$ cat src/rtl/cayde_pkg.sv
// Shared decode/ALU types: ALU op encoding, RV32I opcode constants, registered decode bundle.
// Latency: n/a (types and pure functions only).
// Backpressure: n/a.
package cayde_pkg;

   // ALU_ADD must stay at encoding 0: it is the reset and illegal-bundle value.
   typedef enum logic [3:0] {
      ALU_ADD  = 4'd0,
      ALU_SUB  = 4'd1,
      ALU_SLL  = 4'd2,
      ALU_SLT  = 4'd3,
      ALU_SLTU = 4'd4,
      ALU_XOR  = 4'd5,
      ALU_SRL  = 4'd6,
      ALU_SRA  = 4'd7,
      ALU_OR   = 4'd8,
      ALU_AND  = 4'd9
   } alu_op_e;

   localparam logic [6:0] OPC_OP     = 7'b0110011;
   localparam logic [6:0] OPC_OP_IMM = 7'b0010011;
   localparam logic [6:0] OPC_LUI    = 7'b0110111;
   localparam logic [6:0] OPC_AUIPC  = 7'b0010111;

   localparam logic [6:0] F7_BASE = 7'b0000000;
   localparam logic [6:0] F7_ALT  = 7'b0100000;

   typedef struct packed {
      alu_op_e     alu_op;
      logic [4:0]  rs1_addr;
      logic [4:0]  rs2_addr;
      logic [4:0]  rd_addr;
      logic [31:0] imm;
      logic        sel_imm;
      logic        sel_pc;
      logic        sel_zero;
      logic        we;
      logic        illegal;
      logic [31:0] pc;
   } dec_bundle_t;

   // funct3 -> op for the funct7=0 / non-alternate encodings shared by OP and OP-IMM.
   function automatic alu_op_e f3_to_op(input logic [2:0] f3);
      alu_op_e op;
      case (f3)
         3'b000:  op = ALU_ADD;
         3'b001:  op = ALU_SLL;
         3'b010:  op = ALU_SLT;
         3'b011:  op = ALU_SLTU;
         3'b100:  op = ALU_XOR;
         3'b101:  op = ALU_SRL;
         3'b110:  op = ALU_OR;
         default: op = ALU_AND;
      endcase
      return op;
   endfunction

endpackage

$ cat src/rtl/cayde_imm_gen.sv
// Immediate generator: I-type sign-extend, shift shamt, U-type upper, chosen by opcode.
// Latency: combinational.
// Backpressure: none.
// Ports: instr (32b instruction word in), imm (32b shaped immediate out; 0 for non-immediate opcodes).
module cayde_imm_gen
   import cayde_pkg::*;
(
   input  logic [31:0] instr,
   output logic [31:0] imm
);

   logic [2:0] f3;
   assign f3 = instr[14:12];

   always_comb begin
      imm = 32'h0;
      case (instr[6:0])
         OPC_OP_IMM: begin
            // Shifts carry shamt in the low immediate bits; funct7 is not part of the value.
            if (f3 == 3'b001 || f3 == 3'b101) imm = {27'b0, instr[24:20]};
            else                              imm = {{20{instr[31]}}, instr[31:20]};
         end
         OPC_LUI, OPC_AUIPC: imm = {instr[31:12], 12'b0};
         default:            imm = 32'h0;
      endcase
   end

endmodule

$ cat src/rtl/cayde_alu_decode.sv
// Decode stage: RV32I OP/OP-IMM/LUI/AUIPC into a registered bundle for cayde_alu; counts illegal bundles.
// Latency: 1 cycle from accept to dec_valid_o.
// Backpressure: instr_ready_o = !flush_i && (!dec_valid_o || dec_ready_i); payload held while stalled.
// Ports: clk_i/rst_ni; flush_i; fetch side instr_valid_i/instr_ready_o/instr_i/pc_i;
//        execute side dec_valid_o/dec_ready_i plus alu_op_o, rs1/rs2/rd_addr_o, imm_o,
//        sel_imm_o/sel_pc_o/sel_zero_o, we_o, illegal_o, pc_o; illegal_cnt_o (saturating).
module cayde_alu_decode
   import cayde_pkg::*;
#(
   parameter int CNT_W = 16
) (
   input  logic             clk_i,
   input  logic             rst_ni,
   input  logic             flush_i,
   input  logic             instr_valid_i,
   output logic             instr_ready_o,
   input  logic [31:0]      instr_i,
   input  logic [31:0]      pc_i,
   output logic             dec_valid_o,
   input  logic             dec_ready_i,
   output alu_op_e          alu_op_o,
   output logic [4:0]       rs1_addr_o,
   output logic [4:0]       rs2_addr_o,
   output logic [4:0]       rd_addr_o,
   output logic [31:0]      imm_o,
   output logic             sel_imm_o,
   output logic             sel_pc_o,
   output logic             sel_zero_o,
   output logic             we_o,
   output logic             illegal_o,
   output logic [31:0]      pc_o,
   output logic [CNT_W-1:0] illegal_cnt_o
);

   localparam logic [CNT_W-1:0] CNT_ONE = {{(CNT_W-1){1'b0}}, 1'b1};
   localparam logic [CNT_W-1:0] CNT_MAX = {CNT_W{1'b1}};

   logic [6:0]  opc;
   logic [2:0]  f3;
   logic [6:0]  f7;
   logic [31:0] imm_raw;
   logic        legal;
   dec_bundle_t dec;
   dec_bundle_t dec_q;
   logic        valid_q;
   logic [CNT_W-1:0] cnt_q;
   logic        accept;
   logic        out_hs;

   assign opc = instr_i[6:0];
   assign f3  = instr_i[14:12];
   assign f7  = instr_i[31:25];

   cayde_imm_gen u_imm_gen (
      .instr (instr_i),
      .imm   (imm_raw)
   );

   always_comb begin
      legal        = 1'b0;
      dec          = '0;
      dec.alu_op   = ALU_ADD;
      dec.rd_addr  = instr_i[11:7];
      dec.pc       = pc_i;
      case (opc)
         OPC_OP: begin
            dec.rs1_addr = instr_i[19:15];
            dec.rs2_addr = instr_i[24:20];
            if (f7 == F7_BASE) begin
               legal      = 1'b1;
               dec.alu_op = f3_to_op(f3);
            end else if (f7 == F7_ALT && (f3 == 3'b000 || f3 == 3'b101)) begin
               legal      = 1'b1;
               dec.alu_op = (f3 == 3'b000) ? ALU_SUB : ALU_SRA;
            end
         end
         OPC_OP_IMM: begin
            dec.rs1_addr = instr_i[19:15];
            dec.sel_imm  = 1'b1;
            case (f3)
               3'b001: begin
                  legal      = (f7 == F7_BASE);
                  dec.alu_op = ALU_SLL;
               end
               3'b101: begin
                  legal      = (f7 == F7_BASE) || (f7 == F7_ALT);
                  dec.alu_op = (f7 == F7_ALT) ? ALU_SRA : ALU_SRL;
               end
               default: begin
                  legal      = 1'b1;
                  dec.alu_op = f3_to_op(f3);
               end
            endcase
         end
         OPC_LUI: begin
            legal        = 1'b1;
            dec.sel_zero = 1'b1;
            dec.sel_imm  = 1'b1;
         end
         OPC_AUIPC: begin
            legal       = 1'b1;
            dec.sel_pc  = 1'b1;
            dec.sel_imm = 1'b1;
         end
         default: legal = 1'b0;
      endcase
      dec.imm = imm_raw;
      // Illegal bundles still travel to execute (which traps) but must be side-effect free.
      if (!legal) begin
         dec.alu_op   = ALU_ADD;
         dec.sel_imm  = 1'b0;
         dec.sel_pc   = 1'b0;
         dec.sel_zero = 1'b0;
         dec.imm      = 32'h0;
      end
      dec.illegal = !legal;
      dec.we      = legal && (instr_i[11:7] != 5'd0);
   end

   assign instr_ready_o = !flush_i && (!valid_q || dec_ready_i);
   assign accept        = instr_valid_i && instr_ready_o;
   assign out_hs        = valid_q && dec_ready_i;

   always_ff @(posedge clk_i or negedge rst_ni) begin
      if (!rst_ni) begin
         valid_q <= 1'b0;
         dec_q   <= '0;
         cnt_q   <= '0;
      end else begin
         // A flushed bundle never counts as delivered, even if execute was ready.
         if (out_hs && !flush_i && dec_q.illegal && cnt_q != CNT_MAX)
            cnt_q <= cnt_q + CNT_ONE;
         if (flush_i)     valid_q <= 1'b0;
         else if (accept) valid_q <= 1'b1;
         else if (out_hs) valid_q <= 1'b0;
         if (accept) dec_q <= dec;
      end
   end

   assign dec_valid_o   = valid_q;
   assign alu_op_o      = dec_q.alu_op;
   assign rs1_addr_o    = dec_q.rs1_addr;
   assign rs2_addr_o    = dec_q.rs2_addr;
   assign rd_addr_o     = dec_q.rd_addr;
   assign imm_o         = dec_q.imm;
   assign sel_imm_o     = dec_q.sel_imm;
   assign sel_pc_o      = dec_q.sel_pc;
   assign sel_zero_o    = dec_q.sel_zero;
   assign we_o          = dec_q.we;
   assign illegal_o     = dec_q.illegal;
   assign pc_o          = dec_q.pc;
   assign illegal_cnt_o = cnt_q;

endmodule
$ cat config.mk
export PLATFORM = ihp-sg13g2
export DESIGN_NAME = cayde_alu_decode
export DESIGN_NICKNAME = d
export VERILOG_FILES = /design/src/rtl/cayde_pkg.sv /design/src/rtl/cayde_imm_gen.sv /design/src/rtl/cayde_alu_decode.sv
export SDC_FILE = /design/constraint.sdc
export NUM_CORES = 1
export LEC_CHECK = 0
export BUFFER_PORTS_ARGS = -buffer_cell sg13g2_buf_2
export CAP_MARGIN = 5
export CELL_PAD_IN_SITES_DETAIL_PLACEMENT = 0
export CELL_PAD_IN_SITES_GLOBAL_PLACEMENT = 1
export CORE_MARGIN = 20
export CORE_UTILIZATION = 29
export CTS_BUF_LIST = sg13g2_buf_4 sg13g2_buf_8
export CTS_CLUSTER_DIAMETER = 50
export CTS_CLUSTER_SIZE = 7
export DETAILED_ROUTE_END_ITERATION = 7
export PLACE_DENSITY_LB_ADDON = 0.05
export SLEW_MARGIN = 0
export SYNTH_ARGS = -nofsm -noshare
export SYNTH_HDL_FRONTEND = slang
export SYNTH_SLANG_ARGS = --single-unit
$ cat constraint.sdc
create_clock -name clk_i -period 3.8 [get_ports clk_i]
set_clock_uncertainty 0.15 [all_clocks]
set_input_delay 0.76 -clock clk_i [delete_from_list [all_inputs] [get_ports clk_i]]
set_output_delay 0.76 -clock clk_i [all_outputs]
set_load 0.03 [all_outputs]
# Word level (Yosys, flattened, before mapping)
# Cells that the tools add are included.
# word_totals
elab_cells	70
regBits	105
out_inout_bits	106
# classes
n_eq_ne	12
muxes	23
reduce_logical	21
addsub	1
# op_table
op	n
32-bit one-hot mux with 2 select lines	1
35-bit two-way mux	1
32-bit two-way mux	1
4-bit one-hot mux with 7 select lines	1
7-bit by 6-bit equality test with 1-bit output, second input constant	3
4-bit one-hot mux with 5 select lines	1
9-bit one-hot mux with 2 select lines	1
16-bit by 1-bit adder with 16-bit output, second input constant	1
16-bit != test, second input constant	1
7-bit by 5-bit equality test with 1-bit output, second input constant	2
3-bit equality test, second input constant	3
1-bit two-way mux	9
1-bit logical AND	8
4-bit two-way mux	2
4-bit one-hot mux with 2 select lines	1
7-bit logical NOT	1
3-bit by 2-bit equality test with 1-bit output, second input constant	2
3-bit two-way mux	2
5-bit two-way mux	1
5-bit nonzero test	1
1-bit logical OR	4
3-bit by 1-bit equality test with 1-bit output, second input constant	1
1-bit logical NOT	3
3-bit logical NOT	1
5 further kinds	5

# Depth between registers and ports, before layout
# Gate-level depths: netlist of run 1.
# depth
depth_word	7
mapped_depth	8
mapped_depth_nobuf	5

# Cells and area by module
# A second synthesis of run 1 with hierarchy kept.
# hier_totals
hier_cells	479
hier_area_um2	8948.2
# modules_own_cells
module	area_each_um2	instances	seq_area_each_um2	cells_each
cayde_alu_decode	8271.4	1	5143.8	411
cayde_imm_gen	676.8	1	0.0	68

# Worst setup path after synthesis of run 1
# OpenSTA, ideal clock, no wires.
# synth_path
kind	in2out
startpoint	in dec_ready_i
endpoint	out instr_ready_o
setup_slack_ns	1.792
stages	2
n_path_buf	0
t_required_ns	2.890
arrival_ns	1.098
cell_sequence	nand2b_1 -> nor2b_1
# synth_via
elab_chain_cells	2
# synth_rtl
element	line	source
from (decl)	cayde_alu_decode.sv:20	input logic dec_ready_i,
1-bit logical OR	cayde_alu_decode.sv:120	assign instr_ready_o = !flush_i && (!valid_q || dec_ready_i);
1-bit logical AND	cayde_alu_decode.sv:120	
to (decl)	cayde_alu_decode.sv:16	output logic instr_ready_o,
# No other way between the ends.

# Final worst setup path of run 1
# layout_path
startpoint	in instr_i[12]
endpoint	reg dec_q (netlist bit imm_o[11])
# layout_via
elab_chain_cells	7
word_cells_on_any_way	13
cone_classes	eq/ne (2); mux (7); reduce/logical (4)
# layout_rtl
element	line	source
from (decl)	cayde_alu_decode.sv:17	input logic [31:0] instr_i,
3-bit equality test / 3-bit logical NOT (equally long branches)	cayde_imm_gen.sv:20, cayde_alu_decode.sv:72, cayde_alu_decode.sv:80	
1-bit logical OR	cayde_alu_decode.sv:72	end else if (f7 == F7_ALT && (f3 == 3'b000 || f3 == 3'b101)) begin
1-bit logical AND	cayde_alu_decode.sv:72	
1-bit two-way mux	cayde_alu_decode.sv:72	
1-bit two-way mux	cayde_alu_decode.sv:69	if (f7 == F7_BASE) begin
1-bit one-hot mux with 3 select lines	cayde_alu_decode.sv:65	case (opc)
35-bit two-way mux (*)	cayde_alu_decode.sv:109	if (!legal) begin
to (signal assigned)	cayde_alu_decode.sv:127	dec_q <= '0;
to (signal assigned)	cayde_alu_decode.sv:136	if (accept) dec_q <= dec;
to (decl)	cayde_alu_decode.sv:44	dec_bundle_t dec_q;
# Every way passes the cells marked *; elsewhere a longest branch is shown, timed or not.
# A chain may end at the register's enable or synchronous reset.

==> impl_metrics.tcl, run 1 <==
set metrics [dict create \
    outcome "finished with violations" \
    violations "fanout limit" \
    antennaDiodeCount 0 \
    dieHeight_um 206 \
    reg2reg_from "dec_valid_o" \
    finalSetupTns_ns 0 \
    layout-drive-gt1-share_pct 32.2 \
    combPwrFrac_pct 11.7 \
    metal3_length_um 9080 \
    power_mw 2.53 \
    post-route-period-util_pct 58.5 \
    final_nets 670 \
    antenna_found_initial 0 \
    core_sq_um 26900 \
    drv_fanout 1 \
    grt_setup_unrepaired "false" \
    yosysTopAreaCell "dfrbpq_1" \
    initial_core_util_pct 29.8 \
    final_common_cell "buf_2" \
    yosys_register_bits 105 \
    fp.dieW_um 206 \
    postRouteAntennaNets 0 \
    wl_metal4_um 63 \
    stdcell_count 606 \
    p_leak_nw 1090 \
    cts_buffers 17 \
    endpoint_kind "flop" \
    crit_end "imm_o[11]" \
    insertion_delay_ns 0.23 \
    maxCapViolations 0 \
    synth_area_sq_um 8010 \
    min_period_ns 2.22 \
    io-pin-count 175 \
    place_hpwl_um 16300 \
    critPathRequiredTime_ns 3.75 \
    max_clock_freq_mhz 450 \
    drt-metal2-wl_um 10700 \
    row_count 43 \
    grt_pass1_wl_um 29400 \
    n_tap_cell 0 \
    layout_common_cells "buf_2 (174), dfrbpq_1 (105), nand2_1 (51)" \
    synth_area_leaders "dfrbpq_1 (64%), mux2_1 (9.1%), nand2_1 (4.6%)" \
    postCtsSetupRepairBufs 0 \
    yosysSeqAreaShare_pct 64.2 \
    worstSetupPathType "in -> reg" \
    clkPwrFrac_pct 23.9 \
    route.detailed.drc 0 \
    grt_overflow 0 \
    clock_sinks 105 \
    synth_cells 387 \
    area_delta_synth_final_pct 26.9 \
    path_max_fanout 8 \
    final-hold-violation-count 0 \
    drt_wl_total_um 19800 \
    cts_buffer_depth 2 \
    synth_top_area_share_pct 64.2 \
    htreeDepth 4 \
    io_buffers 174 \
    reg2reg_to "imm_o[19]" \
    wl_per_cell_um 32.7 \
    firstDrtPassIters 4 \
    seqPwrFrac_pct 64.4 \
    grt_use_total_pct 6.37 \
    ir_worst_vdd_mv 1.72 \
    vias_per_cell 5.70 \
    synth_area_per_cell_sq_um 20.7 \
    dieArea_sq_um 42500 \
    root_buffer "buf_8" \
    hp-class "reg -> reg" \
    place.gp.congestion 0.548 \
    vias 3457 \
    slew_viol_final 0 \
    swShare_pct 19.1 \
    cts_resized 0 \
    dp_cells 582 \
    netSwitchingPower_mw 0.485 \
    synth_warnings 1 \
    arrival_ns 2.17 \
    first_iter_violations 121 \
    clk_pin_slew_ns 0.03 \
    finalSetupViolCount 0 \
    ctsHoldBuffers 0 \
    reg2regPathDepth 7 \
    rrSetupSlack_ns 2.00 \
    startpoint "instr_i[12]" \
    max-slew-margin-rel_pct 77.5 \
    synth_cell_types 32 \
    crit_path_start_kind "input pin" \
    cts_tree "built" \
    internal_power_mw 2.05 \
    p_per_area_nw_per_um2 249 \
    grt_max_degree 17 \
    grt_pass1_vias 3901 \
    tightestPinTransition_ns 0.564 \
    syn_nets 456 \
]
-- how the worst min path moves through the flow --
| stage | from | to | cells after the start |
|---|---|---|---|
| after floorplan | alu_op_o[1] | alu_op_o[1] | 2 |
| after global placement | we_o | we_o | 2 |
| after detailed placement | rs2_addr_o[1] | rs2_addr_o[1] | 2 |
| after CTS | rs2_addr_o[1] | rs2_addr_o[1] | 2 |
| after global routing | alu_op_o[0] | alu_op_o[0] | 2 |
| final | alu_op_o[1] | alu_op_o[1] | 2 |
-- flip-flops by register name (all words and copies together), names as in the netlist --
| register | cells |
|---|---|
| alu_op_o | 4 |
| dec_valid_o | 1 |
| illegal_cnt_o | 16 |
| illegal_o | 1 |
| imm_o | 32 |
| pc_o | 32 |
| rd_addr_o | 5 |
| rs1_addr_o | 5 |
| rs2_addr_o | 5 |
| sel_imm_o | 1 |
| sel_pc_o | 1 |
| sel_zero_o | 1 |
| we_o | 1 |
-- per-stage QoR --
step           util, %  hold slack, ns  cell area [sq um]  setup WS (ns)
2_1_floorplan        -           0.203               8010           1.79
3_3_place_gp      36.2           0.124               9730           1.38
3_5_place_dp      36.2           0.128               9730           1.31
4_1_cts           37.8           0.137              10200           1.56
5_1_grt           37.8           0.152              10200           1.41
6_report          37.8           0.134              10200           1.58
-- synth_stat cells (all sizes together) --
cell    instances
a21o            3
a21oi          13
a221oi          2
a22oi          28
and2            6
and3            1
and4            2
buf            18
dfrbpq        105
inv            30
mux2           40
nand2          51
nand2b          4
nand3           7
nand3b          1
nand4           7
nor2           11
nor2b           9
nor3            3
nor4            5
o21ai          29
or2             2
or3             1
or4             1
xnor2           4
xor2            4
-- power groups by stage --
stage / clock network [mW] / registers (mW) / logic (mW)
final: 0.607 / 1.63 / 0.296
after global placement: 0 / 1.65 / 0.301
after detailed placement: 0 / 1.65 / 0.301
after global routing: 0.666 / 1.64 / 0.322
after floorplan: 0 / 1.72 / 0.0785
after CTS: 0.630 / 1.63 / 0.302
-- logic make-up (layout without fill, tap and decap cells) --
family,after synthesis,in the layout,synth area share [%]
AND/OR/NAND/NOR,111,111,12.1
AO/OA/AOI/OAI,75,75,9.39
multiplexers,40,40,9.06
buffers and inverters,48,267,3.83
XOR/XNOR,8,8,1.45
flip-flops,105,105,64.2
-- cell type report --
cell class,instances,area (sq um)
fillers,1736,16700
flip-flops and latches,105,5140
multi-input cells,234,2560
repair buffers,213,1860
clock buffers,17,401
inverters,30,163
clock inverters,7,38.1
-- routing by layer --
| layer | vias up | track usage [%] | share of wire [%] |
|---|---|---|---|
| Metal1 | 1859 | - | - |
| Metal2 | 1581 | 15.5 | 54 |
| Metal3 | 17 | 10.5 | 46 |
| Metal4 | 0 | 0 | 0.32 |
| Metal5 | - | 0 | 0 |
-- critical path, stage by stage --
cell and delay [ns]:
buf_2 0.09, nor2b_1 0.13, nor2_1 0.11, nand4_1 0.40, or2_1 0.28, buf_1 0.16
buf_1 0.17, o21ai_1 0.06
Note: power is estimated with default switching activity, not from simulation.
==> run 2: changes to the inputs <==
==> constraint.sdc (replaced) <==
create_clock -name clk_i -period 1.87 [get_ports clk_i]
set_clock_uncertainty 0.15 [all_clocks]
set_input_delay 0.374 -clock clk_i [delete_from_list [all_inputs] [get_ports clk_i]]
set_output_delay 0.374 -clock clk_i [all_outputs]
set_load 0.03 [all_outputs]
==> run 2 against run 1 <==
Effect of this change:
- utilization increased by 0.38 points
- global-route usage hardly changed
- non-clock buffer count grew 12
- largest cell class unchanged
- combinational power up 100%
- final area increased by 1.0%
- wire length rose by 1.6%
- sequential power increased by 100%
- critical path depth shrank 3
- first-iteration DRC count decreased by 31%
- die area is the same
- the run still ends with fanout limit unresolved
- register-to-register slack lost 1.7 ns
- via count rose by 1.1%
==> impl_metrics.tcl, run 2 (synthesis results as in run 1) <==
set metrics [dict create \
    dieHeight_um 206 \
    ir_worst_vdd_mv 3.87 \
    initial_core_util_pct 29.8 \
    outcome "finished with violations" \
    core_sq_um 26900 \
    final-hold-violation-count 0 \
    max-slew-margin-rel_pct 83.2 \
    ctsHoldBuffers 0 \
    wl_metal4_um 76 \
    min_period_ns 1.57 \
    fp.dieW_um 206 \
    first_iter_violations 83 \
    grt_pass1_vias 3915 \
    arrival_ns 1.54 \
    drt_wl_total_um 20100 \
    seq_area_sq_um 5140 \
    stdcell_count 618 \
    root_buffer "buf_8" \
    final_common_cell "buf_2" \
    layout-drive-gt1-share_pct 32.5 \
    critPathRequiredTime_ns 1.84 \
    internal_power_mw 4.16 \
    finalSetupViolCount 0 \
    io_buffers 174 \
    path_max_fanout 5 \
    cts_tree "built" \
    p_per_area_nw_per_um2 502 \
    metal3_length_um 9020 \
    vias_per_cell 5.66 \
    dp_cells 594 \
    route.detailed.drc 0 \
    max_clock_freq_mhz 637 \
    hp-class "reg -> reg" \
    wl_per_cell_um 32.6 \
    crit_path_start_kind "flop" \
    clk_pin_slew_ns 0.03 \
    netSwitchingPower_mw 0.994 \
    tightestPinTransition_ns 0.422 \
    postRouteAntennaNets 0 \
    grt_use_total_pct 6.38 \
    seqPwrFrac_pct 64.3 \
    fillers 1727 \
    vias 3496 \
    antenna_found_initial 0 \
    maxCapViolations 0 \
    combPwrFrac_pct 11.7 \
    fin_util_pct 38.2 \
    postCtsSetupRepairBufs 0 \
    htreeDepth 4 \
    clock_sinks 105 \
    final_nets 682 \
    insertion_delay_ns 0.24 \
    antennaDiodeCount 0 \
    slew_viol_final 0 \
    drv_fanout 1 \
    grt_setup_unrepaired "false" \
    row_count 43 \
    p_leak_nw 1090 \
    worstSetupPathType "reg -> reg" \
    endpoint_kind "flop" \
    drt-metal2-wl_um 11000 \
    grt_max_degree 17 \
    cts_resized 0 \
    violations "fanout limit" \
    io-pin-count 175 \
    cts_buffers 17 \
    swShare_pct 19.3 \
    place.gp.congestion 0.550 \
    firstDrtPassIters 4 \
    n_tap_cell 0 \
    grt_overflow 0 \
    dieArea_sq_um 42500 \
    finalSetupTns_ns 0 \
    place_hpwl_um 16500 \
    layout_common_cells "buf_2 (179), dfrbpq_1 (105), nand2_1 (51)" \
    multi_input_area_sq_um 2560 \
    grt_pass1_wl_um 29100 \
    finalHoldWorstSlack_ns 0.133 \
    clkPwrFrac_pct 23.9 \
    cts_buffer_depth 2 \
    area_delta_synth_final_pct 28.2 \
    post-route-period-util_pct 84.0 \
]
-- run 2: cell count changes in the layout (fill, tap and decap cells not counted) --
cell   previous run  this run
buf_4             0         1
buf_2           174       179
buf_1            39        45
-- run 2: layout make-up --
class | count | share of cell area (%)
inverter | 30 | 1.59
sequential | 105 | 50.1
timing repair buffer | 225 | 19.1
clock buffer | 17 | 3.90
clock inverter | 7 | 0.371
multi-input combinational | 234 | 24.9
-- run 2: critical path: stages, from the launching register on --
cell      delay (ns)
dfrbpq_1        0.23
and4_1          0.22
nand4_1         0.20
nor4_1          0.42
nand2_1         0.13
xnor2_1         0.11
-- run 2: layer usage --
metal   global-route usage (%)  share of wire, %  vias to the layer above
Metal5                       0                 0                        -
Metal1                       -                 -                     1885
Metal4                       0              0.38                        0
Metal2                    15.7                55                     1589
Metal3                    10.4                45                       22
-- run 2: metrics by stage --
stage	worst slack [ns]	total power, mW	cell area (sq um)
floorplan	0.416	3.66	8010
global placement	0.163	3.96	9830
detailed placement	0.139	3.97	9830
CTS	0.251	5.22	10300
global route	0.144	5.35	10300
finish	0.300	5.16	10300
-- run 2: power groups by stage --
stage	Combinational [mW]	Sequential (mW)	Clock, mW
6_report	0.606	3.32	1.23
5_1_grt	0.653	3.33	1.36
4_1_cts	0.617	3.32	1.28
3_5_place_dp	0.616	3.35	0
3_3_place_gp	0.613	3.35	0
2_1_floorplan	0.159	3.50	0
-- run 2: final timing paths --
check	from	slack [ns]	cells past startpoint	endpoint
max in group asynchronous	rst_ni	0.80	4	pc_o[22]
worst min register to register	alu_op_o[1]	0.13	2	alu_op_o[1]
worst max-delay path	illegal_cnt_o[7]	0.30	5	illegal_cnt_o[11]
worst max register to register	illegal_cnt_o[7]	0.30	5	illegal_cnt_o[11]
worst min-delay path	alu_op_o[1]	0.13	2	alu_op_o[1]
min in group asynchronous	rst_ni	0.20	1	imm_o[17]
==> run 3: changes to the inputs <==
==> constraint.sdc (replaced) <==
create_clock -name clk_i -period 1.5 [get_ports clk_i]
set_clock_uncertainty 0.15 [all_clocks]
set_input_delay 0.3 -clock clk_i [delete_from_list [all_inputs] [get_ports clk_i]]
set_output_delay 0.3 -clock clk_i [all_outputs]
set_load 0.03 [all_outputs]
==> run 3 against run 2 <==
Effect of this change:
- the run still ends with fanout limit unresolved
- clock power rose by 25%
- utilization grew 1.3 points
- worst hold slack worse by 0.054 ns
- sequential share of layout area shrank 1.6 points
- combinational power is 31% higher
- first-iteration DRC count up 7.2%
- final area increased by 3.3%
- register-to-register slack worse by 0.13 ns
- wire length increased by 1.2%
- via count rose by 1.9%
- sequential power grew 24%
- largest power group unchanged
==> impl_metrics.tcl, run 3 (synthesis results as in run 1) <==
set metrics [dict create \
    outcome "finished with violations" \
    violations "fanout limit" \
    place.gp.congestion 0.545 \
    postCtsSetupRepairBufs 0 \
    area_delta_synth_final_pct 32.5 \
    cts_resized 0 \
    wl_per_cell_um 31.9 \
    vias_per_cell 5.57 \
    io_buffers 174 \
    post-route-period-util_pct 89.0 \
    finalSetupViolCount 0 \
    p_per_area_nw_per_um2 608 \
    layout-drive-gt1-share_pct 34.0 \
    arrival_ns 0.89 \
    io-pin-count 175 \
    critPathRequiredTime_ns 1.05 \
    grt_overflow 0 \
    fin_util_pct 39.4 \
    cts_buffer_depth 2 \
    route.detailed.drc 0 \
    endpoint_kind "primary output" \
    final_nets 703 \
    n_tap_cell 0 \
    insertion_delay_ns 0.24 \
    max-slew-margin-rel_pct 90.4 \
    initial_core_util_pct 29.8 \
    dieHeight_um 206 \
    firstDrtPassIters 4 \
    tightestPinTransition_ns 0.242 \
    root_buffer "buf_8" \
    metal3_length_um 9190 \
    fillers 1736 \
    dieArea_sq_um 42500 \
    layout_common_cells "buf_2 (182), dfrbpq_1 (105), nand2_1 (51)" \
    p_leak_nw 1070 \
    final_area_sq_um 10600 \
    crit_chain "nand2b_1 > buf_1 > nor2b_1 > buf_2" \
    worst-path-buf-inv 2 \
    worstSetupPathType "reg -> out" \
    drt_wl_total_um 20400 \
    htreeDepth 4 \
    grt_pass1_vias 3970 \
    grt_setup_unrepaired "false" \
    final_common_cell "buf_2" \
    postPlaceCellArea_sq_um 10200 \
    postRouteAntennaNets 0 \
    first_iter_violations 89 \
    critPathMaxStageDelay_ns 0.20 \
    min_period_ns 1.34 \
    path_max_fanout 3 \
    hp-class "in -> reg" \
    wl_metal4_um 87 \
    crit_path_top_delay_cell "dfrbpq_1" \
    crit_path_start_kind "flop" \
    vias 3561 \
    antennaDiodeCount 0 \
    finalSetupTns_ns 0 \
    maxCapViolations 0 \
    clk_pin_slew_ns 0.03 \
    grt_max_degree 17 \
    ctsHoldBuffers 0 \
    cts_buffers 17 \
    drv_fanout 1 \
    drt-metal2-wl_um 11100 \
    clock_sinks 105 \
    worst_path_dominant_cell_family "buffers and inverters" \
    slew_viol_final 0 \
    ir_worst_vdd_mv 4.81 \
    final-hold-violation-count 0 \
    fp.dieW_um 206 \
    antenna_found_initial 0 \
    core_sq_um 26900 \
    place_hpwl_um 16700 \
    max_clock_freq_mhz 749 \
    grt_use_total_pct 6.48 \
    cts_tree "built" \
    grt_pass1_wl_um 29700 \
    row_count 43 \
]
==> run 3: cell count changes in the layout (fill, tap and decap cells not counted), sizes merged <==
cell	change
buf	+21
==> run 3: final timing paths <==
kind                                  start           endpoint  slack [ns]  cells after the start
max                             dec_valid_o      instr_ready_o        0.16                      4
min                                 flush_i        dec_valid_o        0.08                      2
max reg2reg                illegal_cnt_o[9]  illegal_cnt_o[11]        0.17                      6
min reg2reg                     alu_op_o[1]        alu_op_o[1]        0.13                      2
max in group asynchronous            rst_ni           pc_o[16]        0.59                      3
min in group asynchronous            rst_ni      rs1_addr_o[3]        0.21                      1
==> run 3: per-layer routing <==
| layer | global-route usage, % | share of wire, % |
|---|---|---|
| Metal5 | 0 | 0 |
| Metal4 | 0 | 0.43 |
| Metal3 | 10.5 | 45 |
| Metal2 | 16.0 | 55 |
==> run 3: through the flow <==
| step | power (mW) | hold WS, ns | setup WS [ns] | std cells |
|---|---|---|---|---|
| floorplan | 4.57 | 0.203 | 0.0462 | 387 |
| global placement | 4.97 | 0.123 | 0.000880 | 615 |
| detailed placement | 4.98 | 0.128 | 0.00509 | 615 |
| CTS | 6.54 | 0.0605 | 0.140 | 639 |
| global route | 6.69 | 0.0650 | 0.0517 | 639 |
| finish | 6.45 | 0.0785 | 0.165 | 639 |
==> run 3: area by class of cell <==
type                       count  area (sq um)  share of cell area (%)
sequential                   105          5140                    48.5
timing repair buffer         246          2310                    21.7
clock inverter                 7          38.1                   0.359
inverter                      30           163                    1.54
clock buffer                  17           401                    3.78
multi-input combinational    234          2560                    24.1
==> run 3: where the power goes <==
| part | switching (mW) | internal (mW) |
|---|---|---|
| registers | 0.0814 | 4.04 |
| clock network | 0.694 | 0.841 |
| logic | 0.464 | 0.330 |
